--- src/rtl/q3_arb_ctrl_if.sv ---
// q3_arb_ctrl_if: requester/consumer bundle for the q3 arbiter.
//   req[2:0]       request, bit0=X bit1=Y bit2=Z
//   din_x/y/z      requester data (W bits)
//   ack[2:0]       one-hot capture strobe back to requesters
//   c1, c2         datapath selects (Y, Z)
//   f, f_valid     registered output toward the consumer
//   f_ready        consumer accept
//   busy           arbiter owns the output
// slave = arbiter side, master = requester/consumer side.
interface q3_arb_ctrl_if #(parameter int W = 8);
  logic [2:0]   req;
  logic [W-1:0] din_x, din_y, din_z;
  logic [2:0]   ack;
  logic         c1, c2;
  logic [W-1:0] f;
  logic         f_valid;
  logic         f_ready;
  logic         busy;

  modport slave  (input  req, din_x, din_y, din_z, f_ready,
                  output ack, c1, c2, f, f_valid, busy);
  modport master (output req, din_x, din_y, din_z, f_ready,
                  input  ack, c1, c2, f, f_valid, busy);
endinterface

--- src/rtl/q3_arb_ctrl.sv ---
// q3_arb_ctrl: three-requester arbiter/sequencer for the shared
// priority-select output register f.
//   clock   rising-edge clock
//   resetn  asynchronous active-low reset
//   bus     q3_arb_ctrl_if.slave (req/din in, ack/c1/c2/f/f_valid/busy out,
//           f_ready in)
// One requester owns the output at a time for at most MAX_HOLD transfers.
// Priority: fixed Z > Y > X by default; round-robin starting after the
// last owner when Q3_ARB_RR_EN is defined.
module q3_arb_ctrl #(
  parameter int W        = 8,
  parameter int MAX_HOLD = 4
) (
  input logic          clock,
  input logic          resetn,
  q3_arb_ctrl_if.slave bus
);
  localparam int HCW = $clog2(MAX_HOLD + 1);
  localparam logic [1:0] RX = 2'd0, RY = 2'd1, RZ = 2'd2;

  typedef enum logic {IDLE, OWN} state_t;

  state_t         state;
  logic [1:0]     owner, last_owner, winner;
  logic [HCW-1:0] hold_cnt;
  logic [W-1:0]   f_q;
  logic           f_valid_q;
  logic           slot_free, own_req, xfer, last_beat;
  logic [W-1:0]   din_sel;

  assign slot_free = !f_valid_q || bus.f_ready;
  assign xfer      = (state == OWN) && own_req && slot_free;
  assign last_beat = (hold_cnt == HCW'(MAX_HOLD - 1));

  always_comb begin
    own_req = 1'b0;
    din_sel = bus.din_x;
    case (owner)
      RY:      begin own_req = bus.req[1]; din_sel = bus.din_y; end
      RZ:      begin own_req = bus.req[2]; din_sel = bus.din_z; end
      default: begin own_req = bus.req[0]; din_sel = bus.din_x; end
    endcase
  end

`ifdef Q3_ARB_RR_EN
  // Walk the three slots after last_owner from farthest to nearest so the
  // nearest requesting slot is the one left in winner.
  always_comb begin
    int         k;
    logic [1:0] k2;
    winner = RX;
    k      = 0;
    k2     = 2'd0;
    for (int i = 3; i >= 1; i--) begin
      k  = (int'(last_owner) + i) % 3;
      k2 = 2'(k);
      if (bus.req[k2]) winner = k2;
    end
  end
`else
  // Z over Y over X, same precedence as c2 over c1 in the datapath.
  always_comb begin
    if (bus.req[2])      winner = RZ;
    else if (bus.req[1]) winner = RY;
    else                 winner = RX;
  end
`endif

  always_comb begin
    bus.ack = 3'b000;
    if (xfer) bus.ack[owner] = 1'b1;
  end

  assign bus.c1      = (state == OWN) && (owner == RY);
  assign bus.c2      = (state == OWN) && (owner == RZ);
  assign bus.busy    = (state == OWN);
  assign bus.f       = f_q;
  assign bus.f_valid = f_valid_q;

  always_ff @(posedge clock or negedge resetn) begin
    if (!resetn) begin
      state      <= IDLE;
      owner      <= RX;
      hold_cnt   <= '0;
      last_owner <= RY;
      f_q        <= '0;
      f_valid_q  <= 1'b0;
    end else begin
      // Output register: load on transfer, otherwise drain once consumed
      // (also in IDLE, so the last word of a burst is not left dangling).
      if (xfer) begin
        f_q       <= din_sel;
        f_valid_q <= 1'b1;
      end else if (f_valid_q && bus.f_ready) begin
        f_valid_q <= 1'b0;
      end

      case (state)
        IDLE: begin
          if (|bus.req) begin
            state    <= OWN;
            owner    <= winner;
            hold_cnt <= '0;
          end
        end
        OWN: begin
          if (xfer) begin
            if (last_beat) begin
              state      <= IDLE;
              last_owner <= owner;
              hold_cnt   <= '0;
            end else begin
              hold_cnt <= hold_cnt + 1'b1;
            end
          end else if (!own_req) begin
            // Stalled owners keep the grant; only a dropped request releases.
            state      <= IDLE;
            last_owner <= owner;
            hold_cnt   <= '0;
          end
        end
        default: state <= IDLE;
      endcase
    end
  end
endmodule

--- src/flat_wrapper.sv ---
// flat-port wrapper written by rule: the top's interface ports become plain ports
module q3_arb_ctrl_flat 
#(
  parameter int W        = 8,
  parameter int MAX_HOLD = 4
)
  (clock, resetn, bus_req, bus_din_x, bus_din_y, bus_din_z, bus_f_ready, bus_ack, bus_c1, bus_c2, bus_f, bus_f_valid, bus_busy);
  q3_arb_ctrl_if #(.W(W)) bus_i ();
  input logic clock;
  input logic resetn;
  input wire logic [$bits(bus_i.req)-1:0] bus_req;
  input wire logic [$bits(bus_i.din_x)-1:0] bus_din_x;
  input wire logic [$bits(bus_i.din_y)-1:0] bus_din_y;
  input wire logic [$bits(bus_i.din_z)-1:0] bus_din_z;
  input wire logic [$bits(bus_i.f_ready)-1:0] bus_f_ready;
  output wire logic [$bits(bus_i.ack)-1:0] bus_ack;
  output wire logic [$bits(bus_i.c1)-1:0] bus_c1;
  output wire logic [$bits(bus_i.c2)-1:0] bus_c2;
  output wire logic [$bits(bus_i.f)-1:0] bus_f;
  output wire logic [$bits(bus_i.f_valid)-1:0] bus_f_valid;
  output wire logic [$bits(bus_i.busy)-1:0] bus_busy;
  assign bus_i.req = bus_req;
  assign bus_i.din_x = bus_din_x;
  assign bus_i.din_y = bus_din_y;
  assign bus_i.din_z = bus_din_z;
  assign bus_i.f_ready = bus_f_ready;
  assign bus_ack = bus_i.ack;
  assign bus_c1 = bus_i.c1;
  assign bus_c2 = bus_i.c2;
  assign bus_f = bus_i.f;
  assign bus_f_valid = bus_i.f_valid;
  assign bus_busy = bus_i.busy;
  q3_arb_ctrl #(.W(W), .MAX_HOLD(MAX_HOLD)) u_core (.clock(clock), .resetn(resetn), .bus(bus_i));
endmodule
--- config.mk ---
export PLATFORM = ihp-sg13g2
export DESIGN_NAME = q3_arb_ctrl_flat
export DESIGN_NICKNAME = d
export VERILOG_FILES = /design/src/rtl/q3_arb_ctrl_if.sv /design/src/rtl/q3_arb_ctrl.sv /design/src/flat_wrapper.sv
export SDC_FILE = /design/constraint.sdc
export NUM_CORES = 1
export LEC_CHECK = 0
export BUFFER_PORTS_ARGS = -buffer_cell sg13g2_buf_2
export CAP_MARGIN = 15
export CORE_AREA = 18 18 81 84
export CTS_CLUSTER_DIAMETER = 50
export DETAILED_ROUTE_END_ITERATION = 12
export DIE_AREA = 0 0 99 102
export GPL_TIMING_DRIVEN = 1
export PLACE_DENSITY = 0.75
export RECOVER_POWER = 50
export SLEW_MARGIN = 5
export SYNTH_ARGS = -nofsm -noshare
export SYNTH_HDL_FRONTEND = slang
export SYNTH_SLANG_ARGS = --single-unit
--- constraint.sdc ---
create_clock -name clock -period 2.65 [get_ports clock]
set_input_delay 0.1325 -clock clock [delete_from_list [all_inputs] [get_ports clock]]
set_output_delay 0.1325 -clock clock [all_outputs]
set_load 0.02 [all_outputs]
--- ihp-sg13g2_excerpts/config.mk ---
# From ihp-sg13g2/config.mk (excerpt)
# A value set with ?= is a default, which the design's own settings replace.
export DONT_USE_CELLS += \
sg13g2_lgcp_1 \
sg13g2_sighold \
sg13g2_slgcp_1 \
sg13g2_dfrbp_2
export IO_PLACER_V ?= Metal2
export IO_PLACER_H ?= Metal3
export CORE_MARGIN ?= 17.5
export PLACE_DENSITY ?= 0.65
export MIN_ROUTING_LAYER    ?= Metal2
export MAX_ROUTING_LAYER    ?= Metal5
--- ihp-sg13g2_excerpts/tech.lef ---
# From ihp-sg13g2/lef/sg13g2_tech.lef (excerpt)
LAYER Metal2
  TYPE ROUTING ;
  DIRECTION VERTICAL ;
  PITCH 0.48 ;
  WIDTH 0.20 ;
END Metal2
LAYER Metal3
  TYPE ROUTING ;
  DIRECTION HORIZONTAL ;
  PITCH 0.42 ;
  WIDTH 0.20 ;
END Metal3
LAYER Metal4
  TYPE ROUTING ;
  DIRECTION VERTICAL ;
  PITCH 0.48 ;
  WIDTH 0.20 ;
END Metal4
LAYER Metal5
  TYPE ROUTING ;
  DIRECTION HORIZONTAL ;
  PITCH 0.42 ;
  WIDTH 0.20 ;
END Metal5
# From ihp-sg13g2/lef/sg13g2_stdcell.lef (excerpt)
SITE CoreSite
  CLASS CORE ;
  SIZE 0.48 BY 3.78 ;
END CoreSite
--- ihp-sg13g2_excerpts/setRC.tcl ---
# From ihp-sg13g2/setRC.tcl (excerpt)
# kohm/um and pF/um, for estimates until the routed wires are extracted.
set_layer_rc -layer Metal2 -resistance 2.53519E-03 -capacitance 1.69121E-04
set_layer_rc -layer Metal3 -resistance 1.54329E-03 -capacitance 1.82832E-04
set_layer_rc -layer Metal4 -resistance 6.31424E-04 -capacitance 1.66454E-04
set_layer_rc -layer Metal5 -resistance 6.84051E-04 -capacitance 8.57431E-05
set_wire_rc -signal -resistance 2.07259E-03 -capacitance 1.73072E-04
set_wire_rc -clock -resistance 2.48603E-03 -capacitance 1.44812E-04
--- ihp-sg13g2_excerpts/cells.lib ---
/* Parts of the Liberty data used for synthesis and timing (excerpt, values as in the source). It
   holds, for a selection of cell families, the type with the most total area after synthesis of the
   first run. It also covers part of the worst setup path after layout of the first run. Some of
   that path's arcs have their delay table, with only the index points near the path's slews and
   loads. Where several tables fit an arc's edges, the slowest sets its delay; tables that set no
   delay on this path are left out. Everything else is left out. */
/* ihp-sg13g2/lib/sg13g2_stdcell_typ_1p20V_25C.lib */
library (sg13g2_stdcell_typ_1p20V_25C) {
  delay_model : table_lookup;
  capacitive_load_unit (1,pf);
  leakage_power_unit : "1pW";
  time_unit : "1ns";
  voltage_unit : "1V";
  input_threshold_pct_fall : 50;
  input_threshold_pct_rise : 50;
  nom_temperature : 25;
  nom_voltage : 1.2;
  output_threshold_pct_fall : 50;
  output_threshold_pct_rise : 50;
  slew_lower_threshold_pct_fall : 20;
  slew_lower_threshold_pct_rise : 20;
  slew_upper_threshold_pct_fall : 80;
  slew_upper_threshold_pct_rise : 80;
  operating_conditions (sg13g2_stdcell_typ_1p20V_25C) {
    process : 1;
    temperature : 25;
    voltage : 1.2;
  }
  lu_table_template (TIMING_DELAY_7x7ds1) {
    variable_1 : input_net_transition;
    variable_2 : total_output_net_capacitance;
  }
  cell (sg13g2_a22oi_1) {
    area : 10.8486;
    pin (Y) {
      direction : "output";
      function : "!((A1*A2)+(B1*B2))";
      timing () {
        related_pin : "A2";
        timing_sense : negative_unate;
        timing_type : combinational;
        when : "(A1 * B1)";
        cell_fall (TIMING_DELAY_7x7ds1) {
          index_1 ("0.0186, 0.0966");
          index_2 ("0.001, 0.0234, 0.039, 0.0648");
          values ( \
            "0.0483823, 0.143352, 0.207556, 0.313234", \
            "0.0785711, 0.180684, 0.24529, 0.35105" \
          );
        }
      }
    }
    pin (A1) {
      direction : "input";
      capacitance : 0.00310361;
      rise_capacitance : 0.00308057;
      fall_capacitance : 0.00312665;
    }
    pin (A2) {
      direction : "input";
      capacitance : 0.00309569;
      rise_capacitance : 0.00314706;
      fall_capacitance : 0.00304433;
    }
    pin (B1) {
      direction : "input";
      capacitance : 0.00303787;
      rise_capacitance : 0.00317505;
      fall_capacitance : 0.0029007;
    }
    pin (B2) {
      direction : "input";
      capacitance : 0.00301539;
      rise_capacitance : 0.00307879;
      fall_capacitance : 0.002952;
    }
  }
  cell (sg13g2_buf_1) {
    area : 7.2576;
    pin (X) {
      direction : "output";
      function : "A";
      timing () {
        related_pin : "A";
        timing_sense : positive_unate;
        timing_type : combinational;
        cell_rise (TIMING_DELAY_7x7ds1) {
          index_1 ("0.0186, 0.0966, 0.174");
          index_2 ("0.001, 0.0234, 0.039, 0.0648");
          values ( \
            "0.0497009, 0.115315, 0.158891, 0.230819", \
            "0.0829743, 0.149228, 0.192875, 0.26469", \
            "0.103788, 0.170779, 0.214343, 0.286279" \
          );
        }
      }
    }
    pin (A) {
      direction : "input";
      capacitance : 0.00226339;
      rise_capacitance : 0.00229273;
      fall_capacitance : 0.00223405;
    }
  }
  cell (sg13g2_dfrbpq_1) {
    area : 48.9888;
    cell_leakage_power : 510.516;
    pin (Q) {
      direction : "output";
      function : "IQ";
      timing () {
        related_pin : "CLK";
        timing_sense : non_unate;
        timing_type : rising_edge;
        cell_rise (TIMING_DELAY_7x7ds1) {
          index_1 ("0.0186, 0.0966");
          index_2 ("0.001, 0.0234");
          values ( \
            "0.156312, 0.221556", \
            "0.193883, 0.259702" \
          );
        }
      }
    }
    pin (CLK) {
      direction : "input";
      capacitance : 0.00276968;
      rise_capacitance : 0.00296935;
      fall_capacitance : 0.00253673;
    }
    pin (D) {
      direction : "input";
      capacitance : 0.00141962;
      rise_capacitance : 0.00140953;
      fall_capacitance : 0.00142972;
    }
    pin (RESET_B) {
      direction : "input";
      capacitance : 0.00508666;
      rise_capacitance : 0.00509659;
      fall_capacitance : 0.00507838;
    }
    ff (IQ,IQN) {
      clear : "RESET_B'";
      clocked_on : "CLK";
      next_state : "D";
    }
  }
  cell (sg13g2_mux2_1) {
    area : 18.144;
    cell_leakage_power : 246.339;
    pin (X) {
      direction : "output";
      function : "(!S*A0)+(S*A1)";
      timing () {
        related_pin : "S";
        timing_sense : negative_unate;
        timing_type : combinational;
        when : "(A0 * !A1)";
        cell_fall (TIMING_DELAY_7x7ds1) {
          index_1 ("0.0966, 0.174, 0.3294");
          index_2 ("0.001, 0.0234");
          values ( \
            "0.171992, 0.237997", \
            "0.193266, 0.259153", \
            "0.223782, 0.289763" \
          );
        }
      }
    }
    pin (A0) {
      direction : "input";
      capacitance : 0.00278055;
      rise_capacitance : 0.00282301;
      fall_capacitance : 0.00273808;
    }
    pin (A1) {
      direction : "input";
      capacitance : 0.00288461;
      rise_capacitance : 0.0029269;
      fall_capacitance : 0.00284232;
    }
    pin (S) {
      direction : "input";
      capacitance : 0.00505031;
      rise_capacitance : 0.00509659;
      fall_capacitance : 0.00500403;
    }
  }
  cell (sg13g2_nand2b_1) {
    area : 9.072;
    cell_leakage_power : 128.618;
    pin (Y) {
      direction : "output";
      function : "!(!A_N*B)";
    }
    pin (A_N) {
      direction : "input";
      capacitance : 0.00224218;
      rise_capacitance : 0.0022721;
      fall_capacitance : 0.00221226;
    }
    pin (B) {
      direction : "input";
      capacitance : 0.00302537;
      rise_capacitance : 0.00314371;
      fall_capacitance : 0.00290704;
    }
  }
  cell (sg13g2_nor2_2) {
    area : 10.8864;
    pin (Y) {
      direction : "output";
      function : "!(A+B)";
      timing () {
        related_pin : "B";
        timing_sense : negative_unate;
        timing_type : combinational;
        cell_rise (TIMING_DELAY_7x7ds1) {
          index_1 ("0.174, 0.3294");
          index_2 ("0.001, 0.0234");
          values ( \
            "0.062146, 0.161613", \
            "0.0767924, 0.204997" \
          );
        }
      }
    }
    pin (A) {
      direction : "input";
      capacitance : 0.00580332;
      rise_capacitance : 0.0057576;
      fall_capacitance : 0.00584904;
    }
    pin (B) {
      direction : "input";
      capacitance : 0.00560432;
      rise_capacitance : 0.00575112;
      fall_capacitance : 0.00545751;
    }
  }
  cell (sg13g2_nor2b_1) {
    area : 9.072;
    pin (Y) {
      direction : "output";
      function : "!(A+!B_N)";
      timing () {
        related_pin : "B_N";
        timing_sense : positive_unate;
        timing_type : combinational;
        cell_rise (TIMING_DELAY_7x7ds1) {
          index_1 ("0.0966, 0.174");
          index_2 ("0.001, 0.0234, 0.039");
          values ( \
            "0.105429, 0.236985, 0.327056", \
            "0.126989, 0.258726, 0.348764" \
          );
        }
      }
    }
    pin (A) {
      direction : "input";
      capacitance : 0.00292348;
      rise_capacitance : 0.00299738;
      fall_capacitance : 0.00284958;
    }
    pin (B_N) {
      direction : "input";
      capacitance : 0.00226593;
      rise_capacitance : 0.00229613;
      fall_capacitance : 0.00223574;
    }
  }
  cell (sg13g2_o21ai_1) {
    area : 9.072;
    cell_leakage_power : 126.64;
    pin (Y) {
      direction : "output";
      function : "!((A1+A2)*B1)";
    }
    pin (A1) {
      direction : "input";
      capacitance : 0.00337155;
      rise_capacitance : 0.00346418;
      fall_capacitance : 0.00327892;
    }
    pin (A2) {
      direction : "input";
      capacitance : 0.0033406;
      rise_capacitance : 0.00352754;
      fall_capacitance : 0.00315366;
    }
    pin (B1) {
      direction : "input";
      capacitance : 0.00320963;
      rise_capacitance : 0.00329962;
      fall_capacitance : 0.00311964;
    }
  }
}
==> After elaboration in Yosys (flattened, before gate mapping) <==
Cells that the tools add are included.
{ "totals": {"register_bits": 15, "inputBits": 30, "out_inout_bits": 15, "wordCells": 45} }
{ "op_classes": {"add_sub_neg": 1, "order_cmp": 2, "n_eq_ne": 5, "mux": 19, "bitwise": 1, "reduce_logical": 12} }
{ "op_table": {"columns": ["cell", "count"], "rows": [
  ["8-bit one-hot mux with 2 select lines", 1],
  ["3-bit two-way mux", 5],
  ["1-bit two-way mux", 8],
  ["1-bit logical AND", 6],
  ["3-bit one-hot mux with 2 select lines", 1],
  ["1-bit one-hot mux with 2 select lines", 2],
  ["2-bit AND reduction", 2],
  ["3-bit by 1-bit adder with 3-bit output, second input constant", 1],
  ["3-bit by 2-bit equality test with 1-bit output, second input constant", 1],
  ["2-bit by 3-bit < comparator with 1-bit output, second input constant", 1],
  ["3-bit inequality test, second input constant", 1],
  ["3-bit OR reduction", 1],
  ["1-bit demux with 2-bit select", 1],
  ["2-bit by 1-bit equality test with 1-bit output, second input constant", 1],
  ["2-bit equality test, second input constant", 1],
  ["2-bit by 1-bit greater-or-equal comparator with 1-bit output, second input constant", 1],
  ["2-bit two-way mux", 1],
  ["2-bit by 1-bit inequality test with 1-bit output, second input constant", 1],
  ["2-bit nonzero test", 1],
  ["1-bit logical NOT", 1],
  ["1-bit logical OR", 1],
  ["1-bit NOT", 1]
]} }

==> Logic depth before layout (Yosys ltp) <==
Gate-level depths: netlist of the first run.
{ "logic_depth": {"ltp_word": 6, "mapped_depth": 6, "mapped_depth_nobuf": 4} }

==> Worst setup path before layout of the first run <==
Ideal clock, no wire load.
{ "synth_timing": {"path_kind": "reg2reg", "start": "reg u_core.state, in the netlist u_core.bus.busy", "end": "reg u_core.f_q[1], in the netlist u_core.bus.f[1]", "setup_time_ns": 0.122, "arrival_ns": 0.974, "t_required_ns": 2.528, "slack_ns": 1.554, "path_stages_with_launch": 7, "n_path_buf": 2, "synth_period_minus_slack_ns": 1.096, "cell_sequence": "dfrbpq_1 > buf_8 > nor2b_1 > a22oi_1 > nor2_2 > buf_4 > mux2_1"} }
{ "synth_via": {"elab_chain_len": 2} }
{ "synth_lines": {"columns": ["item", "line_no", "text"], "rows": [
  ["start, declared", "q3_arb_ctrl.sv:23", "state_t state;"],
  ["start signal, assigned", "q3_arb_ctrl.sv:82", "state <= IDLE;"],
  ["start signal, assigned", "q3_arb_ctrl.sv:101", "state <= OWN;"],
  ["start signal, assigned", "q3_arb_ctrl.sv:109", "state <= IDLE;"],
  ["1-bit logical AND (2 in series)", "q3_arb_ctrl.sv:32", "assign xfer = (state == OWN) && own_req && slot_free;"],
  ["end signal, assigned", "q3_arb_ctrl.sv:92", "f_q <= din_sel;"],
  ["end, declared", "q3_arb_ctrl.sv:26", "logic [W-1:0] f_q;"]
]} }
Every way passes these cells.
A chain may end at the register's enable or synchronous reset.

==> Final worst setup path of the first run <==
{ "layout_timing": {"start": "reg u_core.state, in the netlist u_core.bus.busy", "end": "reg u_core.f_q[6], in the netlist u_core.bus.f[6]"} }
Same word-level chain as after synthesis.

==> The excerpt's cells in the synthesized netlist of the first run <==
{ "synth_cells_by_type": {"columns": ["cell_type", "count", "total_area_um2"], "rows": [
  ["dfrbpq_1", 15, 734.8],
  ["mux2_1", 20, 362.9],
  ["o21ai_1", 15, 136.1],
  ["nand2b_1", 12, 108.9],
  ["buf_1", 4, 29.0],
  ["nor2b_1", 3, 27.2],
  ["nor2_2", 1, 10.9],
  ["a22oi_1", 1, 10.8],
  ["types not in the excerpt (12)", 39, 346.6],
  ["all cells", 110, 1767.2]
]} }

==> Slew, load and delay along the final worst setup path of the first run <==
Loads are pin plus wire capacitance. Wire resistance can move a delay away from a plain table lookup.
{ "layout_path_start": {"path_kind": "reg2reg", "launch_clk_at_ns": 0.1701} }
{ "layout_arcs": {"columns": ["cell_type", "pins", "edge_in_out", "input_wire_delay_ns", "input_transition_ns", "fanout", "load_pF", "cell_delay_ns", "out_arrival_ns"], "rows": [
  ["dfrbpq_1", "CLK->Q", "rise->rise", 0.0000, 0.0483, 4, 0.0135, 0.2070, 0.3771],
  ["buf_1", "A->X", "rise->rise", 0.0001, 0.0634, 8, 0.0321, 0.1590, 0.5362],
  ["nor2b_1", "B_N->Y", "rise->rise", 0.0004, 0.1366, 1, 0.0044, 0.1365, 0.6730],
  ["a22oi_1", "A2->Y", "rise->fall", 0.0000, 0.0622, 7, 0.0299, 0.1910, 0.8640],
  ["nor2_2", "B->Y", "fall->rise", 0.0004, 0.1892, 4, 0.0174, 0.1385, 1.0029],
  ["buf_1", "A->X", "rise->rise", 0.0001, 0.1157, 8, 0.0472, 0.2206, 1.2236],
  ["mux2_1", "S->X", "rise->fall", 0.0006, 0.1972, 1, 0.0037, 0.2058, 1.4300]
]} }
{ "layout_path_end": {"arrival_ns": 1.4300, "t_required_ns": 2.7013, "slack_ns": 1.2712} }

==> impl_metrics.py, run 1 <==
metrics = {
    "sta": {
        "skew_ns": 0.005462,
        "slew_headroom_pct": 88.47,
        "period_needed_ns": 1.379,
        "tightest_slew_ns": 0.2892,
        "setup_viol": 0,
        "drv_fanout": 0,
        "setup_tns_ns": 0,
        "drv_slew": 0,
        "hold_viol": 0,
        "finalCritPeriodShare_pct": 52.03,
        "rsz0062_at_grt": "no",
        "fmax_mhz": 725.3,
        "holdWs_ns": 0.1446,
        "fin_ws_ns": 1.271,
    },
    "floorplanning": {
        "ios": 45,
        "initial_core_util_pct": 44.07,
        "coreArea_mm2": 0.004010,
        "row_count": 17,
        "die_w_um": 99,
        "nWellTaps": 0,
        "die_h_um": 102,
        "die-area_mm2": 0.01010,
    },
    "synth": {
        "synthesis.nets": 140,
        "yosysTopAreaCellShare_pct": 41.58,
        "synthCells": 110,
        "yosysWarnings": 1,
        "ys_top_cells_by_count": "mux2_1 (20), dfrbpq_1 (15), o21ai_1 (15)",
        "synth.distinct_cells": 20,
        "yosys.area.top_type": "dfrbpq_1",
        "synthTopCellsByArea": "dfrbpq_1 (42%), mux2_1 (21%), o21ai_1 (7.7%)",
        "ys_ff_latch": 15,
        "netlist_area_mm2": 0.001767,
        "synth.avg_cell_area_um2": 16.07,
        "synth_most_common_cell": "mux2_1",
        "synth_flop_cell": "dfrbpq_1",
        "yosysSeqAreaShare_pct": 41.58,
    },
    "clock_tree": {
        "insertion_delay_ns": 0.17,
        "clock-root-buffer": "buf_2",
        "path_clk_slew_ns": 0.05,
        "cts_sinks": 15,
        "numCtsBuffers": 5,
        "ctsResizeCount": 0,
        "ctsHoldBuffers": 0,
        "cts_setup_buffers": 0,
        "cts_tree": "done",
        "htreeDepth": 2,
        "clock_path_buffers": 2,
    },
    "place": {
        "gp_congestion": 0.4892,
        "hpwlAfterDp_um": 3165,
        "preCtsSetupSlack_ns": 1.273,
        "io_buffers": 44,
    },
    "worst_setup_path": {
        "cp-end-kind": "flop",
        "path_cells": "buf_1 > nor2b_1 > a22oi_1 > nor2_2 > buf_1 > mux2_1",
        "cp_slowest_cell": "buf_1",
        "arrival_ns": 1.43,
        "worstSetupPathType": "flop to flop",
        "crit_family": "buffers and inverters",
        "crit_top_cell": "buf_1",
        "start_kind": "flop",
        "path_buf_inv": 2,
        "cp_data_required_time_ns": 2.70,
        "cp_max_fo": 8,
        "cp_slowest_stage_delay_ns": 0.22,
    },
    "route": {
        "detail_route.first_pass.iterations": 4,
        "postRouteAntennaNets": 0,
        "wl_per_cell_um": 22.49,
        "wl_metal3_um": 1379,
        "drt-total-wl_um": 3688,
        "avgViaCountPerCell": 5.707,
        "metal4_length_um": 165,
        "drt_iter0_markers": 50,
        "vias": 936,
        "wl_metal2_um": 2135,
        "drc": 0,
    },
    "power_and_ir_drop": {
        "p_clk_share_pct": 7.8,
        "power_density_mw_per_mm2": 495.2,
        "sequentialPowerShare_pct": 44.9,
        "p_int_mw": 0.7338,
        "vdd_drop_max_uv": 3454,
        "power_switching_mw": 0.3558,
        "swShare_pct": 32.65,
        "leakage_nw": 126.0,
        "comb_power_share_pct": 47.3,
    },
    "global_route": {
        "overflow": 0,
        "grt_pass1_wl_um": 5666,
        "busiest_layer": "Metal2",
        "grt_start_max_net_pins": 9,
        "grt.metal2_usage_pct": 14.10,
        "grt_use_metal4_pct": 0,
        "grt_usage_pct": 5.194,
        "grtUsagemetal3_pct": 7.358,
        "antenna_found_initial": 0,
        "grt_pass1_vias": 915,
    },
    "final_layout": {
        "drive_gt1_share_pct": 23.78,
        "nets": 195,
        "multi_input_area_um2": 934.4,
        "seqCellArea_um2": 734.8,
        "areaGrowthSynthToFinish_pct": 24.54,
        "diodes": 0,
        "nFillCells": 230,
    },
    "flow_run": {
        "cap_violations": 0,
    },
    "min_path": {
        "hp-class": "input port to flop",
    },
    "outcome": {
        "status": "completed",
    },
}
## layout make-up
class / count / share of cell area (%)
Clock buffer: 5 / 2.061
Clock inverter: 1 / 0.2473
Inverter: 4 / 0.9893
Multi-Input combinational cell: 84 / 42.46
Sequential cell: 15 / 33.39
Timing Repair Buffer: 55 / 20.86
## metal layers
metal	part of all wire, %	vias to the layer above
Metal2	58	401
Metal1	-	496
Metal3	37	37
Metal5	0.19	-
Metal4	4.5	2
## sequential cells by signal (all words and copies together), names as in the netlist
register,cells
u_core.bus.f,8
u_core.hold_cnt,3
u_core.owner,2
u_core.bus.busy,1
u_core.bus.f_valid,1
## worst paths after layout
check	from	endpoint	slack, ns	cells past startpoint
worst max-delay path	u_core.bus.busy	u_core.bus.f[6]	1.27	6
worst min-delay path	bus_req[2]	u_core.owner[0]	0.14	2
worst max register to register	u_core.bus.busy	u_core.bus.f[6]	1.27	6
worst min register to register	u_core.hold_cnt[2]	u_core.hold_cnt[2]	0.28	2
max in group asynchronous	resetn	u_core.bus.f[1]	2.01	3
min in group asynchronous	resetn	u_core.hold_cnt[2]	0.15	1
## cell usage in the layout (no fill, tap or decap)
cell	n
nand3_1	1
nand2_1	1
dfrbpq_1	15
nor3_1	1
a21oi_1	10
a21o_1	1
buf_1	22
nor4_1	2
inv_1	5
buf_2	38
o21ai_1	15
a22oi_1	1
mux2_1	20
and2_1	6
nor2b_1	3
nor2_2	1
nand2b_1	12
nor2_1	10
## power groups by stage
stage | Sequential, mW | Clock, mW | Combinational [mW]
finish | 0.489 | 0.0851 | 0.516
global route | 0.501 | 0.0959 | 0.567
CTS | 0.493 | 0.0871 | 0.536
detailed placement | 0.495 | 0 | 0.537
global placement | 0.492 | 0 | 0.522
floorplan | 0.525 | 0 | 0.361
## per-stage QoR
stage | std cells | total power, mW | cell area (um^2) | utilization (%)
finish | 164 | 1.090 | 2201 | 54.89
global route | 164 | 1.165 | 2201 | 54.89
CTS | 164 | 1.116 | 2221 | 55.38
detailed placement | 158 | 1.032 | 2170 | 54.12
global placement | 158 | 1.014 | 2170 | 54.12
floorplan | 110 | 0.8862 | 1767 | -
## cells by family (layout without fill, tap and decap cells)
| group | Yosys count | count (layout) | synth area share (%) |
|---|---|---|---|
| flops | 15 | 15 | 41.58 |
| buf+inv | 11 | 65 | 5.544 |
| simple gates | 37 | 37 | 18.17 |
| mux | 20 | 20 | 20.53 |
| compound gates | 27 | 27 | 14.17 |
No activity file was read; power rests on OpenSTA's default activity.
==> inputs of run 2 (changes only) <==
Clock period 2.65 ns to 1.42 ns, I/O delays scaled along.
==> run 2 against run 1 <==
  * Setup slack got worse by 1.0 ns
  * First-iteration DRC count up 22%
  * Highest routed layer is now Metal4
  * Wire length is 4.2% higher
  * Clock-buffer cell count stayed put
  * Hold slack lost 0.076 ns
  * Flip-flop and latch count is the same
  * Critical path depth is 1 lower
  * Sequential share of layout area is 0.19 points lower
  * Global-route usage up 0.42 points
  * Via count is 1.7% lower
  * Total power grew 90%
  * Register-to-register slack lost 0.99 ns
==> impl_metrics.py, run 2 (same netlist as run 1, synthesis figures left out) <==
metrics = {
    "place": {
        "hpwlAfterDp_um": 3269,
        "io_buffers": 44,
        "place_inst": 159,
        "gp_congestion": 0.4922,
        "dpl-instance-area_mm2": 0.002177,
    },
    "floorplanning": {
        "die_h_um": 102,
        "initial_core_util_pct": 44.07,
        "row_count": 17,
        "die-area_mm2": 0.01010,
        "nWellTaps": 0,
        "die_w_um": 99,
        "coreArea_mm2": 0.004010,
        "ios": 45,
    },
    "power_and_ir_drop": {
        "p_total_mw": 2.071,
        "swShare_pct": 33.08,
        "power_density_mw_per_mm2": 935.6,
        "comb_power_share_pct": 47.9,
        "leakage_nw": 121.2,
        "vdd_drop_max_uv": 5402,
        "power_switching_mw": 0.6850,
        "p_int_mw": 1.386,
        "sequentialPowerShare_pct": 44.1,
        "p_clk_share_pct": 7.9,
    },
    "clock_tree": {
        "path_clk_slew_ns": 0.05,
        "ctsResizeCount": 0,
        "clock_path_buffers": 2,
        "clock-root-buffer": "buf_2",
        "cts_tree": "done",
        "cts_setup_buffers": 0,
        "numCtsBuffers": 5,
        "ctsHoldBuffers": 0,
        "htreeDepth": 2,
        "cts_sinks": 15,
        "insertion_delay_ns": 0.18,
    },
    "sta": {
        "skew_ns": 0.008169,
        "rsz0062_at_grt": "no",
        "drv_slew": 0,
        "drv_fanout": 0,
        "setup_viol": 0,
        "slew_headroom_pct": 91.29,
        "setup_tns_ns": 0,
        "tightest_slew_ns": 0.2183,
        "hold_viol": 0,
        "period_needed_ns": 1.166,
        "finalCritPeriodShare_pct": 82.09,
        "fmax_mhz": 857.9,
    },
    "worst_setup_path": {
        "arrival_ns": 1.09,
        "cp_data_required_time_ns": 1.35,
        "cp_max_fo": 6,
        "cp-end-kind": "primary output",
        "worstSetupPathType": "flop to primary output",
        "start_kind": "flop",
    },
    "final_layout": {
        "nets": 196,
        "fin_cells": 165,
        "mostFrequentLayoutCells": "buf_2 (41), mux2_1 (20), buf_1 (20)",
        "largest_reg_flops": 8,
        "final_common_cell": "buf_2",
        "areaGrowthSynthToFinish_pct": 25.26,
        "drive_gt1_share_pct": 25.45,
        "diodes": 0,
        "design_area_mm2": 0.002214,
    },
    "route": {
        "drt-total-wl_um": 3844,
        "drt_iter0_markers": 61,
        "avgViaCountPerCell": 5.576,
        "vias": 920,
        "postRouteAntennaNets": 0,
        "detail_route.first_pass.iterations": 4,
        "drc": 0,
        "wl_per_cell_um": 23.30,
    },
    "global_route": {
        "grt.metal2_usage_pct": 16.31,
        "grt_usage_pct": 5.611,
        "antenna_found_initial": 0,
        "grt_pass1_wl_um": 6134,
        "overflow": 0,
        "grt_use_metal4_pct": 0,
        "busiest_layer": "Metal2",
        "grt_start_max_net_pins": 9,
        "grtUsagemetal3_pct": 7.098,
        "grt_pass1_vias": 928,
    },
    "min_path": {
        "hp-class": "input port to flop",
    },
    "flow_run": {
        "cap_violations": 0,
    },
    "outcome": {
        "status": "completed",
    },
}
## run 2: changes by cell type in the layout (fill, tap and decap cells not counted)
cell | previous run | this run
buf_1 | 22 | 20
buf_2 | 38 | 41
## run 2: area by class of cell
type / instances / area (um^2)
Clock inverter: 1 / 5.443
Clock buffer: 5 / 45.36
Sequential cell: 15 / 734.8
Multi-Input combinational cell: 84 / 934.4
Inverter: 4 / 21.77
Timing Repair Buffer: 56 / 471.7
Fill cell: 248 / 1796
## run 2: final timing paths
check                              startpoint                  to  slack [ns]  cells past startpoint
max                           u_core.owner[0]          bus_ack[1]        0.25                      5
min                                bus_req[2]     u_core.owner[0]        0.07                      2
max reg2reg                   u_core.owner[0]     u_core.bus.f[1]        0.28                      6
min reg2reg                u_core.hold_cnt[2]  u_core.hold_cnt[2]        0.28                      2
max in group asynchronous              resetn     u_core.bus.f[1]        0.90                      2
min in group asynchronous              resetn     u_core.bus.busy        0.23                      1
## run 2: metal layers
layer,routed length (um),part of all wire (%),up-vias
Metal2,2401,62,405
Metal3,1377,36,16
Metal4,65,1.7,0
Metal5,0,0,-
Metal1,-,-,499
## run 2: worst max-delay path, cell delays in order (launching register included)
cell and delay, ns:
dfrbpq_1 0.24, buf_1 0.14, buf_1 0.16, nor2b_1 0.15, and2_1 0.12, buf_2 0.10
## run 2: per-stage QoR
| step | hold slack [ns] | util, % | setup WS, ns |
|---|---|---|---|
| CTS | 0.06048 | 55.57 | 0.2238 |
| finish | 0.06878 | 55.20 | 0.2543 |
| detailed placement | 0.2510 | 54.30 | 0.2924 |
| global placement | 0.2504 | 54.30 | 0.3289 |
| global route | 0.04467 | 55.20 | 0.1050 |
| floorplan | 0.1519 | - | 0.3241 |
## run 2: power by group through the flow
stage	Combinational, mW	Clock (mW)	Sequential [mW]
global route	1.10	0.193	0.934
finish	0.992	0.165	0.914
global placement	0.985	0	0.919
floorplan	0.673	0	0.980
detailed placement	1.02	0	0.924
CTS	1.02	0.170	0.919
